`src/rtl/fp_norm_round.sv`:
```
// fp_norm_round: two-stage normalise/round/pack pipeline for raw IEEE-754 adder sums
//
// Ports:
//   clk, rst                  clock and synchronous active-high reset
//   in_valid / in_ready       upstream handshake for the raw sum
//   in_sign, in_exp, in_mant  raw sum; in_mant is {carry, hidden, fraction, guard, round, sticky}
//   in_nan, in_inf            special-operand flags (NaN wins over infinity)
//   out_valid / out_ready     downstream handshake
//   out                       packed IEEE result
//   out_ovf, out_unf, out_inx overflow, underflow and inexact flags aligned with out
module fp_norm_round #(
    parameter int N = 32,
    localparam int EXP_LEN = (N == 64) ? 11 : 8,
    localparam int MAN = (N == 64) ? 52 : 23
) (
    input  logic               clk,
    input  logic               rst,
    input  logic               in_valid,
    output logic               in_ready,
    input  logic               in_sign,
    input  logic [EXP_LEN-1:0] in_exp,
    input  logic [MAN+4:0]     in_mant,
    input  logic               in_nan,
    input  logic               in_inf,
    output logic               out_valid,
    input  logic               out_ready,
    output logic [N-1:0]       out,
    output logic               out_ovf,
    output logic               out_unf,
    output logic               out_inx
);
    localparam int EW = EXP_LEN + 1;
    localparam logic [EXP_LEN-1:0] EXP_MAX = '1;

    logic               s1_valid, s1_sign, s1_nan, s1_inf;
    logic [EW-1:0]      s1_exp;
    logic [MAN+3:0]     s1_mant;
    logic               s2_load, s1_advance;
    logic [EW-1:0]      lz, lim, n1_exp, e2;
    logic               limited, grs, inc, ovf, special;
    logic [MAN+3:0]     n1_mant;
    logic [MAN+1:0]     sig;
    logic [N-1:0]       r_out;

    assign s2_load = !out_valid || out_ready;
    assign s1_advance = s1_valid && s2_load;
    assign in_ready = !s1_valid || s1_advance;

    // leading-zero count over hidden+fraction; the highest set bit wins
    always_comb begin
        lz = EW'(MAN + 1);
        for (int i = 0; i <= MAN; i++)
            if (in_mant[3+i]) lz = EW'(MAN - i);
    end

    // the shift may only bring the exponent down to 1; beyond that the result is subnormal
    assign lim = (in_exp == '0) ? '0 : EW'(in_exp) - 1'b1;
    assign limited = lz > lim;
    assign n1_mant = in_mant[MAN+4] ? {in_mant[MAN+4:2], |in_mant[1:0]}
                                    : in_mant[MAN+3:0] << (limited ? lim : lz);
    assign n1_exp = (in_mant == '0) ? '0
                  : in_mant[MAN+4] ? EW'(in_exp) + 1'b1
                  : limited ? '0 : EW'(in_exp) - lz;

    assign grs = |s1_mant[2:0];
    assign inc = s1_mant[2] && (s1_mant[1] || s1_mant[0] || s1_mant[3]);
    assign sig = {1'b0, s1_mant[MAN+3:3]} + (MAN+2)'(inc);
    // carry out of the significand bumps the exponent; a subnormal reaching the hidden bit becomes exponent 1
    assign e2 = s1_exp + EW'(sig[MAN+1]) + EW'(s1_exp == '0 && sig[MAN]);
    assign ovf = e2 >= EW'(EXP_MAX);
    assign special = s1_nan || s1_inf;
    assign r_out = s1_nan ? {1'b0, EXP_MAX, 1'b1, {(MAN-1){1'b0}}}
                 : (s1_inf || ovf) ? {s1_sign, EXP_MAX, {MAN{1'b0}}}
                 : {s1_sign, e2[EXP_LEN-1:0], sig[MAN-1:0]};

    always_ff @(posedge clk) begin
        if (rst) begin
            s1_valid <= 1'b0;
            out_valid <= 1'b0;
            out <= '0;
            out_ovf <= 1'b0;
            out_unf <= 1'b0;
            out_inx <= 1'b0;
        end else begin
            if (in_ready) begin
                s1_valid <= in_valid;
                s1_sign <= in_sign;
                s1_exp <= n1_exp;
                s1_mant <= n1_mant;
                s1_nan <= in_nan;
                s1_inf <= in_inf;
            end
            if (s2_load) begin
                out_valid <= s1_valid;
                if (s1_valid) begin
                    out <= r_out;
                    out_ovf <= !special && ovf;
                    out_inx <= !special && (ovf || grs);
                    out_unf <= !special && grs && e2 == '0;
                end
            end
        end
    end
endmodule

```
`config.mk`:
```
export PLATFORM = ihp-sg13g2
export DESIGN_NAME = fp_norm_round
export DESIGN_NICKNAME = d
export VERILOG_FILES = /design/src/rtl/fp_norm_round.sv
export SDC_FILE = /design/constraint.sdc
export NUM_CORES = 1
export LEC_CHECK = 0
export BUFFER_PORTS_ARGS = -buffer_cell sg13g2_buf_4
export CORE_MARGIN = 20
export CORE_UTILIZATION = 50
export CTS_CLUSTER_DIAMETER = 60
export DETAILED_ROUTE_END_ITERATION = 10
export PLACE_DENSITY = 0.73
export SYNTH_ARGS = -nofsm -noshare
export SYNTH_HDL_FRONTEND = slang
export SYNTH_SLANG_ARGS = --single-unit
```
`constraint.sdc`:
```
create_clock -name clk -period 2.45 [get_ports clk]
set_input_delay 0.245 -clock clk [delete_from_list [all_inputs] [get_ports clk]]
set_output_delay 0.245 -clock clk [all_outputs]
set_load 0.02 [all_outputs]
```
Yosys cells after proc, flatten, opt, wreduce, memory -nomap -nowiden
Index checks and enable logic that the tools add are counted.
{ "totals": {"register_bits": 76, "input_bits": 43, "out_inout_bits": 37, "wordCells": 78} }
{ "classes": {"addsub": 6, "magnitude_cmp": 2, "shifts": 1, "n_mux": 31, "n_bitwise": 1, "n_reduce_logical": 25} }
{ "op_table": {"columns": ["operator", "n"], "rows": [
  ["$mux 9", 27],
  ["$mux 32", 1],
  ["$mux 31", 1],
  ["$logic_not 28->1", 1],
  ["$shl 27x9->27", 1],
  ["$mux 26", 1],
  ["$add 24x1->25", 1],
  ["$add 9x1->9", 2],
  ["$logic_not 9->1", 2],
  ["$add 8x1->9 const B", 1],
  ["$ge 9x8->1 const B", 1],
  ["$gt 9x9->1", 1],
  ["$sub 8x1->9 const B", 1],
  ["$sub 8x9->9", 1],
  ["$logic_not 8->1", 1],
  ["$logic_and 1x1->1", 7],
  ["$logic_or 1x1->1", 7],
  ["$mux 4", 1],
  ["$reduce_and 2->1", 2],
  ["$logic_not 1->1", 3],
  ["$reduce_or 3->1", 1],
  ["$reduce_or 2->1", 1],
  ["$not 1->1", 1]
]} }

Logic depth before layout (Yosys ltp)
Gate-level depths: netlist (run 1).
{ "depth": {"word_depth": 28, "ltp_mapped": 20, "mapped_depth_nobuf": 14} }

Worst setup path before layout (run 1)
OpenSTA, ideal clock, no wires.
{ "synth_path": {"path_type": "input-to-reg", "from": "input port in_mant[8]", "to": "register s1_mant[8]", "setup_ps": 127, "t_arrival_ps": 2543, "path_slack_ps": -219, "stages": 18, "n_path_buf": 4, "cell_sequence": "buf_2 > or4_1 > or4_1 > a21oi_1 > or2_1 > nand4_1 > nor4_1 > a21oi_1 > and3_1 > buf_4 > mux2_1 > buf_8 > buf_8 > mux4_1 > mux2_1 > a21o_1 > a221oi_1 > a21oi_1"} }
{ "synth_between": {"elab_chain_len": 23} }
{ "synth_lines": {"columns": ["item", "line_no", "text"], "rows": [
  ["start, declared", "22", "input logic [MAN+4:0] in_mant,"],
  ["$mux 9 (19 in series)", "53", "if (in_mant[3+i]) lz = EW'(MAN - i);"],
  ["$gt 9x9->1", "58", "assign limited = lz > lim;"],
  ["$mux 9", "60", ": in_mant[MAN+3:0] << (limited ? lim : lz);"],
  ["$shl 27x9->27 (*)", "60", null],
  ["$mux 26 (*)", "59", "assign n1_mant = in_mant[MAN+4] ? {in_mant[MAN+4:2], |in_mant[1:0]}"],
  ["end signal, assigned", "89", "s1_mant <= n1_mant;"],
  ["end, declared", "37", "logic [MAN+3:0] s1_mant;"]
]} }
Every way passes the cells marked *; elsewhere a longest branch is shown, timed or not.
A chain may end at the register's enable or synchronous reset.

Worst setup path in the final report (run 1)
{ "layout_path": {"from": "register s1_mant[3]", "to": "register out[25]"} }
{ "layout_between": {"elab_chain_len": 9, "word_cells_on_any_way": 10, "classes_between": "add/sub (3); order compare (1); mux (2); reduce/logical (4)"} }
{ "layout_lines": {"columns": ["item", "line_no", "text"], "rows": [
  ["$logic_or 1x1->1", "66", "assign inc = s1_mant[2] && (s1_mant[1] || s1_mant[0] || s1_mant[3]);"],
  ["$logic_and 1x1->1", "66", null],
  ["$add 24x1->25 (*)", "67", "assign sig = {1'b0, s1_mant[MAN+3:3]} + (MAN+2)'(inc);"],
  ["$add 9x1->9 / $logic_and 1x1->1 (equally long branches)", "69", "assign e2 = s1_exp + EW'(sig[MAN+1]) + EW'(s1_exp == '0 && sig[MAN]);"],
  ["$add 9x1->9 (*)", "69", null],
  ["$ge 9x8->1", "70", "assign ovf = e2 >= EW'(EXP_MAX);"],
  ["$logic_or 1x1->1", "73", ": (s1_inf || ovf) ? {s1_sign, EXP_MAX, {MAN{1'b0}}}"],
  ["$mux 31 (*)", "73", null],
  ["$mux 32 (*)", "72", "assign r_out = s1_nan ? {1'b0, EXP_MAX, 1'b1, {(MAN-1){1'b0}}}"],
  ["end signal, assigned", "96", "out <= r_out;"],
  ["end, declared", "27", "output logic [N-1:0] out,"]
]} }
Marks and branches as above.

==> results of run 1 <==
-- per-stage QoR --
stage                     util (%)  hold WS [ns]  setup WS (ns)
after floorplan                  -        0.2605       -0.09840
after global placement       62.68        0.2749        -0.2037
after detailed placement     62.68        0.2793        -0.3201
after CTS                    67.19       0.07706      0.0007447
after global routing         69.99       0.07355       -0.09492
final                        69.99       0.09964        0.01858
-- report_power, final --
part           internal, mW  switching (mW)
Sequential             1.79          0.0623
Clock                 0.980           0.402
Combinational         0.344           0.357
Total                  3.12           0.822
-- worst paths after layout --
| kind | startpoint | endpoint | depth (start not counted) |
|---|---|---|---|
| max reg2reg | s1_mant[3]$_DFFE_PP_ | out[25]$_SDFFE_PP0P_ | 17 |
| max | s1_mant[3]$_DFFE_PP_ | out[25]$_SDFFE_PP0P_ | 17 |
| min reg2reg | s1_mant[0]$_DFFE_PP_ | s1_mant[0]$_DFFE_PP_ | 2 |
| min | rst | out_inx$_SDFFE_PP0P_ | 2 |
-- registers in the layout, summed over array words and instances, names as in the netlist --
name and cells:
out_valid 1, s1_nan 1, out_inx 1, s1_inf 1, s1_sign 1, s1_exp 9, s1_valid 1, s1_mant 27
out_ovf 1, out 32, out_unf 1
-- cell families after synthesis --
kind of cell	after synthesis
AND/OR/NAND/NOR	286
AO/OA/AOI/OAI	185
buffers and inverters	126
flip-flops	76
multiplexers	61
XOR/XNOR	44
other	1
-- layer usage --
layer / global-route usage [%] / part of all wire [%] / vias up
Metal1: - / - / 3466
Metal4: 0.6968 / 7.7 / 5
Metal3: 15.22 / 41 / 349
Metal2: 26.88 / 51 / 3203
Metal5: 0 / 0.048 / -
-- area by class of cell --
| type | count | area, µm² |
|---|---|---|
| Multi-Input combinational cell | 576 | 6946 |
| Fill cell | 1061 | 6711 |
| Sequential cell | 76 | 3725 |
| Timing Repair Buffer | 337 | 3427 |
| Clock buffer | 17 | 749.3 |
| Tie cell | 76 | 551.6 |
| Inverter | 42 | 228.6 |
| Clock inverter | 4 | 21.77 |
-- what timing repair did --
| action | CTS | global route |
|---|---|---|
| gates cloned | 0 | 0 |
| pin swaps | 6 | 42 |
| gates resized for setup | 5 | 65 |
| endpoints found under the setup margin | 12 | 58 |
| setup buffers | 30 | 39 |
-- worst max-delay path, stage by stage (launching register included) --
cell and delay (ns):
dfrbpq_1 0.19, and4_1 0.18, nand4_1 0.13, buf_1 0.11, nor4_2 0.10, nand4_1 0.18, nor2_2 0.12, and4_2 0.20
and4_1 0.15, nand3_1 0.13, nor2_2 0.12, a21o_1 0.13, a21oi_2 0.06, nor2b_2 0.08, buf_8 0.09, nor4_2 0.04
buf_8 0.09, a221oi_1 0.17
-- placed cells by master (no fill, tap or decap), types with 9 or more instances in the layout --
cell      instances
nand2b_1         14
a221oi_1         13
o21ai_1          78
a21oi_1          32
buf_8            16
nor2_2           10
buf_4            83
nor2_1           44
xor2_1           15
nand4_1          11
mux4_1           29
or4_1             9
a21o_1           17
buf_2            32
nand2_1          82
mux2_1           28
buf_1           205
nand3_1          27
dfrbpq_1         75
tiehi            76
and2_1           11
inv_1            46
a22oi_1          38
buf_16           18
xnor2_1          29
nor3_1           11
or2_1            13
==> reports/results.ini, run 1 <==
[cts]
insertion_delay_ns = 0.30
root_buffer = buf_8
htreeDepth = 4
cts_buffer_depth = 2
clock-sinks = 76
cts-hold-fix-buffers = 0
cts_buffers = 17
clk_pin_slew_ns = 0.03
cts_tree = built

[global_route]
antenna_found_initial = 0
grt_pass1_wl_mm = 44.44
grt_max_degree = 17
grt_use_total_pct = 10.34
grt_overflow = 0
grt_pass1_vias = 6810

[placed_design]
place_area_um2 = 14020
detailed_place_hpwl_mm = 23.02
io_buffers = 79
gp_congestion = 0.5618
placedCellCount = 1048

[die]
coreArea_um2 = 22360
tapCellCount = 0
fp.dieArea_um2 = 36900
row_count = 39
die_w_um = 192.1
io_pins = 80
die_h_um = 192.1
start_util_pct = 51.72

[finish]
design_area_um2 = 15650
stdcell_count = 1128
antenna_cells = 0
nets = 1169
area_growth_pct = 35.32
layout-drive-gt1-share_pct = 17.29

[timing]
slew_headroom_pct = 85.03
period_needed_ns = 2.431
tightest_slew_ns = 0.3754
setup_viol = 0
final.setup_skew_ns = 0.008678
period_share_pct = 99.24
fin_tns_setup_ns = 0
slew_viol_final = 0
fmax_ghz = 0.4113
hold_viol = 0
rsz0062_at_grt = yes
drv_fanout = 1

[yosys]
synth.cell_area_um2 = 11560
synthSimpleGateAreaFrac_pct = 22.20
yosys.area_share.xor_xnor_pct = 5.523
yosysTopAreaCellShare_pct = 32.20
syn_avg_cell_area_um2 = 14.85
yosys-top-cells-area = dfrbpq_1 (32%), mux4_1 (9.6%), o21ai_1 (6.1%), nand2_1 (5.4%), mux2_1 (4.9%)
synth_common_cells = nand2_1 (86), o21ai_1 (78), dfrbpq_1 (76)
synth_comb_area_leader = simple AND/OR/NAND/NOR gates
ys_ff_latch = 76
synth_top_flop_cell = dfrbpq_1
yosys_warnings = 1
yosys-mux-area-fraction_pct = 14.59
yosysTopAreaCell = dfrbpq_1
ys_seq_area_share_pct = 32.20
synth_compound_area_share_pct = 16.34
synth.most_common_cell = nand2_1
synth_cells = 779
synth_cell_types = 40

[route]
metal4_length_mm = 2.239
wirelength_mm = 29.07
metal2_length_mm = 14.75
vias = 7023
ant_nets = 0
avgViaCountPerCell = 6.226
drcViolationCount = 0
wl_metal3_mm = 12.06
drt_iter0_markers = 563
drt_pass1_iterations = 4
avgRoutedWirePerCell_um = 25.77

[power]
ir_drop_mv = 7.170
p_total_mw = 3.939
power_density_nw_per_um2 = 251.7
p_leak_nw = 535.9

[critical_path]
end_kind = flip-flop
start_kind = flip-flop
crit_required_ns = 2.59
critPathArrivalTime_ns = 2.57
ff2ff_setup_slack_ns = 0.02
path_class = reg2reg
worst-path-max-fanout = 7

[worst_hold_path]
holdCritPathClass = in2reg

[outcome]
outcome = complete, but fails checks
violations = max-fanout violations

[run]
maxCapViolations = 0

Note: power is estimated with default switching activity, not from simulation.
==> run 2: changes to the inputs <==
--- a/config.mk
+++ b/config.mk
@@ -5,9 +5,11 @@
 export SDC_FILE = /design/constraint.sdc
 export NUM_CORES = 1
 export LEC_CHECK = 0
+export ABC_AREA = 1
 export BUFFER_PORTS_ARGS = -buffer_cell sg13g2_buf_4
 export CORE_MARGIN = 20
 export CORE_UTILIZATION = 50
+export CTS_BUF_LIST = sg13g2_buf_4
 export CTS_CLUSTER_DIAMETER = 60
 export DETAILED_ROUTE_END_ITERATION = 10
 export PLACE_DENSITY = 0.73
==> reports/results.ini, run 2 <==
[finish]
largest_reg_flops = 32
final_common_cell = buf_1
stdcell_count = 1339
area_growth_pct = 41.56
layout-drive-gt1-share_pct = 21.88
final_cell_mix = buf_1 (224), nand2_1 (152), nand3_1 (118)
nets = 1369
top_regs = out (32), s1_mant (27), s1_exp (9)
antenna_cells = 0
top_register = out

[cts]
cts-hold-fix-buffers = 0
htreeDepth = 4
cts_buffer_depth = 2
clk_pin_slew_ns = 0.05
cts_buffers = 17
root_buffer = buf_4
cts_tree = built
clock-sinks = 76
insertion_delay_ns = 0.30

[global_route]
antenna_found_initial = 0
grt_pass1_wl_mm = 41.67
grt_max_degree = 17
grt_pass1_vias = 7156
grt_use_total_pct = 9.842
grt_overflow = 0

[outcome]
outcome = complete, but fails checks
violations = max-fanout violations, negative setup slack

[yosys]
yosysTopAreaCell = dfrbpq_1
synth.cell_area_um2 = 10920
syn_avg_cell_area_um2 = 11.67
synthSimpleGateAreaFrac_pct = 39.56
ys_seq_area_share_pct = 34.11
synth_common_cells = nand2_1 (237), nand3_1 (118), inv_1 (93)
synth_compound_area_share_pct = 15.35
yosysTopAreaCellShare_pct = 34.11
yosys.area_share.xor_xnor_pct = 1.862
yosys-mux-area-fraction_pct = 0.4987
synth_comb_area_leader = simple AND/OR/NAND/NOR gates
ys_ff_latch = 76
synth.most_common_cell = nand2_1
yosys-top-cells-area = dfrbpq_1 (34%), nand2_1 (16%), nand3_1 (9.8%), a21oi_1 (7.1%), o21ai_1 (6.6%)
synth_cell_types = 30
synth_top_flop_cell = dfrbpq_1
synth_cells = 935
yosys_warnings = 1

[placed_design]
detailed_place_hpwl_mm = 21.22
placedCellCount = 1273
io_buffers = 79
gp_congestion = 0.5239

[die]
die_w_um = 187.8
coreArea_um2 = 21170
fp.dieArea_um2 = 35250
io_pins = 80
die_h_um = 187.8
row_count = 38
start_util_pct = 51.57
tapCellCount = 0

[route]
vias = 7326
ant_nets = 0
drcViolationCount = 0
avgViaCountPerCell = 5.471
drt_iter0_markers = 473
metal2_length_mm = 13.70
wirelength_mm = 26.86
drt_pass1_iterations = 5
avgRoutedWirePerCell_um = 20.06
wl_metal3_mm = 11.77
metal4_length_mm = 1.373

[critical_path]
start_kind = flip-flop
critPathMostFrequentCell = nand2_2
crit_family = simple AND/OR/NAND/NOR gates
worst-path-max-fanout = 8
path_class = reg2reg
critPathArrivalTime_ns = 3.15
worst-path-buf-inv = 2
crit_path_top_delay_cell = dfrbpq_2
end_kind = flip-flop
max_stage_delay_ns = 0.19
crit_required_ns = 2.62

[power]
p_comb_share_pct = 24.8
p_sw_share_pct = 24.48
p_leak_nw = 443.2
power.switching_mw = 0.7867
clockPowerShare_pct = 17.6
p_int_mw = 2.427
power_density_nw_per_um2 = 208.0
ir_drop_mv = 5.208
p_seq_share_pct = 57.6
p_total_mw = 3.214

[timing]
period_needed_ns = 2.978
fmax_ghz = 0.3358
slew_viol_final = 0
fin_tns_setup_ns = -16.41
finalWorstSetupSlack_ns = -0.5277
slew_headroom_pct = 88.45
rsz0062_at_grt = yes
tightest_slew_ns = 0.2896
hold_viol = 0
period_share_pct = 121.5
final.setup_skew_ns = 0.009252
setup_viol = 37
drv_fanout = 1

[worst_hold_path]
holdCritPathClass = in2reg

[run]
maxCapViolations = 0

## run 2: cell types whose count changed after synthesis, sizes merged, moves of 13 or more
cell	delta
nand2	+166
nand3	+91
inv	+51
a21oi	+47
buf	-35
mux2	-29
mux4	-29
a22oi	-24
nor2	+19
xnor2	-18
a21o	-16
a221oi	-13
## run 2: layer usage
layer / up-vias / share of wire (%) / GRT usage (%)
Metal2: 3211 / 51 / 23.97
Metal1: 3859 / - / -
Metal5: - / 0.060 / 0
Metal3: 252 / 44 / 16.13
Metal4: 4 / 5.1 / 0.1513
## run 2: kinds of logic (layout without fill, tap and decap cells)
logic type,Yosys count,after routing
other cells,1,76
buf+inv,142,471
compound gates,181,181
xor+xnor,14,14
flops,76,76
mux,3,3
simple gates,518,518
## run 2: cell type report
class                   count  area [µm²]
flip-flops and latches     76        3727
fillers                  1101        5715
multi-input cells         716        6713
inverters                  93       546.1
clock inverters            15       81.65
tie cells                  76       551.6
clock buffers              17       246.8
repair buffers            346        3585
## run 2: stage by stage
stage	hold WS, ns	worst slack, ns	cell area, µm²	utilization (%)
after floorplan	0.2679	-0.5744	11540	-
after global placement	0.2806	-0.4158	14130	66.76
after detailed placement	0.2835	-0.5324	14130	66.76
after CTS	0.08542	-0.5013	14660	69.25
after global routing	0.06980	-0.8732	15450	73.00
final	0.1034	-0.5277	15450	73.00
## run 2: worst paths after layout
kind,startpoint,endpoint,slack (ns),depth (start not counted)
setup reg to reg,s1_mant[3]$_DFFE_PP_,out[18]$_SDFFE_PP0P_,-0.53,38
hold / removal,rst,out[31]$_SDFFE_PP0P_,0.10,2
setup / recovery,s1_mant[3]$_DFFE_PP_,out[18]$_SDFFE_PP0P_,-0.53,38
hold reg to reg,s1_mant[1]$_DFFE_PP_,s1_mant[1]$_DFFE_PP_,0.30,2
## run 2: what timing repair did
item,in CTS,in global routing
pin swaps,16,63
setup endpoints to repair,51,69
gates resized for setup,19,131
setup buffers,17,30
## run 2: power groups by stage
stage / registers [mW] / logic, mW / clock network (mW)
4_1_cts: 1.85 / 0.703 / 0.576
6_report: 1.85 / 0.797 / 0.566
3_5_place_dp: 1.87 / 0.691 / 0
5_1_grt: 1.86 / 0.880 / 0.628
3_3_place_gp: 1.87 / 0.683 / 0
2_1_floorplan: 1.88 / 0.398 / 0
==> run 3: changes to the inputs <==
--- a/config.mk
+++ b/config.mk
@@ -13,6 +13,7 @@
 export CTS_CLUSTER_DIAMETER = 60
 export DETAILED_ROUTE_END_ITERATION = 10
 export PLACE_DENSITY = 0.73
+export SKIP_LAST_GASP = 1
 export SYNTH_ARGS = -nofsm -noshare
 export SYNTH_HDL_FRONTEND = slang
 export SYNTH_SLANG_ARGS = --single-unit
==> reports/results.ini, run 3 (same netlist as run 2, synthesis figures left out) <==
[finish]
final_common_cell = buf_1
largest_reg_flops = 32
final_cell_mix = buf_1 (221), nand2_1 (152), nand3_1 (118)
area_growth_pct = 42.44
fin_util_pct = 73.45
antenna_cells = 0
top_regs = out (32), s1_mant (27), s1_exp (9)
layout-drive-gt1-share_pct = 22.13
nets = 1372
top_register = out

[cts]
clock-sinks = 76
htreeDepth = 4
clk_pin_slew_ns = 0.05
insertion_delay_ns = 0.29
cts_buffer_depth = 2
root_buffer = buf_4
cts_tree = built
cts_buffers = 17

[timing]
rsz0062_at_grt = yes
final.setup_skew_ns = 0.008925
period_share_pct = 123.4
fmax_ghz = 0.3309
tightest_slew_ns = 0.2901
period_needed_ns = 3.022
slew_headroom_pct = 88.43
hold_ws_ns = 0.1012
finalWorstSetupSlack_ns = -0.5722
hold_viol = 0
setup_viol = 35
drv_fanout = 1
slew_viol_final = 0

[critical_path]
critPathArrivalTime_ns = 3.19
critPathMostFrequentCell = nand2_2
crit_family = simple AND/OR/NAND/NOR gates
ff2ff_setup_slack_ns = -0.57
reg2reg_depth = 38
start_kind = flip-flop
r2r_end = out[28]$_SDFFE_PP0P_
crit_required_ns = 2.62
max_stage_delay_ns = 0.19
path_class = reg2reg
end_kind = flip-flop
r2r_start = s1_mant[2]$_DFFE_PP_
worst-path-max-fanout = 5
worst-path-buf-inv = 6
crit_path_top_delay_cell = dfrbpq_2

[route]
wl_metal3_mm = 11.87
metal4_length_mm = 1.373
vias = 7304
wirelength_mm = 26.71
drcViolationCount = 0
avgViaCountPerCell = 5.443
metal2_length_mm = 13.46
avgRoutedWirePerCell_um = 19.90
drt_iter0_markers = 380
drt_pass1_iterations = 4
ant_nets = 0

[placed_design]
io_buffers = 79
detailed_place_hpwl_mm = 21.22
gp_congestion = 0.5239
pre_cts_ws_ns = -0.5324

[power]
ir_drop_mv = 4.952
power_density_nw_per_um2 = 207.0
p_leak_nw = 439.4

[global_route]
busiest_layer = Metal2
grt_pass1_vias = 7145
grt_use_total_pct = 9.818
grt_use_metal4_pct = 0.1513
grt_max_degree = 17
metal2_usage_pct = 23.86
antenna_found_initial = 0
grt_overflow = 0
grtUsagemetal3_pct = 16.13
grt_pass1_wl_mm = 41.55

[worst_hold_path]
min_to = out[27]$_SDFFE_PP0P_
hold_path_depth = 2
holdCritPathClass = in2reg
hold_start = rst

[die]
die_w_um = 187.8
row_count = 38
die_h_um = 187.8
tapCellCount = 0
start_util_pct = 51.57
coreArea_um2 = 21170
io_pins = 80
fp.dieArea_um2 = 35250

[outcome]
outcome = complete, but fails checks
violations = max-fanout violations, negative setup slack

[run]
maxCapViolations = 0

run 3: cell count changes in the layout (fill, tap and decap cells not counted), sizes merged:
cell | previous run | this run
buf | 363 | 366
run 3: cell type report:
type                    count  area, µm²
tie cells                  76      551.6
inverters                  93      547.9
clock buffers              17      246.8
flip-flops and latches     76       3727
fillers                  1100       5619
repair buffers            349       3694
clock inverters            15      81.65
multi-input cells         716       6699
run 3: stage by stage:
step | cells | total power, mW | setup TNS [ns] | area [µm²]
final | 1342 | 3.218 | -17.99 | 15550
after global routing | 1342 | 3.373 | -31.71 | 15550
after CTS | 1322 | 3.124 | -16.01 | 14600
after detailed placement | 1273 | 2.561 | -24.25 | 14130
after global placement | 1273 | 2.550 | -19.35 | 14130
after floorplan | 1010 | 2.276 | -17.10 | 11540
run 3: report_power, final:
group          switching (mW)  internal [mW]
clock network           0.292          0.271
registers              0.0462           1.80
logic                   0.445          0.358
total                   0.784           2.43
run 3: worst register-to-register path, delay by kind of cell, from the launching register on:
family | cells | stage delay, ns
simple gates | 30 | 2.10
buf+inv | 6 | 0.43
flops | 1 | 0.19
xor+xnor | 1 | 0.12
compound gates | 1 | 0.06
run 3: layer usage:
layer / part of all wire (%) / vias up
Metal5: 0.0037 / -
Metal1: - / 3867
Metal4: 5.1 / 2
Metal3: 44 / 242
Metal2: 50 / 3193
run 3: how the worst max path moves through the flow:
stage / depth (start not counted) / from / end
global route: 38 / s1_mant[2]$_DFFE_PP_ / out[5]$_SDFFE_PP0P_
finish: 38 / s1_mant[2]$_DFFE_PP_ / out[28]$_SDFFE_PP0P_
detailed placement: 37 / s1_mant[2]$_DFFE_PP_ / out[5]$_SDFFE_PP0P_
global placement: 37 / s1_mant[2]$_DFFE_PP_ / out[5]$_SDFFE_PP0P_
floorplan: 38 / s1_mant[2]$_DFFE_PP_ / out[15]$_SDFFE_PP0P_
CTS: 37 / s1_mant[2]$_DFFE_PP_ / out[5]$_SDFFE_PP0P_
run 3: what timing repair did:
item	in CTS	in global routing
resized for setup	4	154
endpoints found under the setup margin	51	69
setup buffers	17	34
hold buffers	0	0
pin swaps	1	82
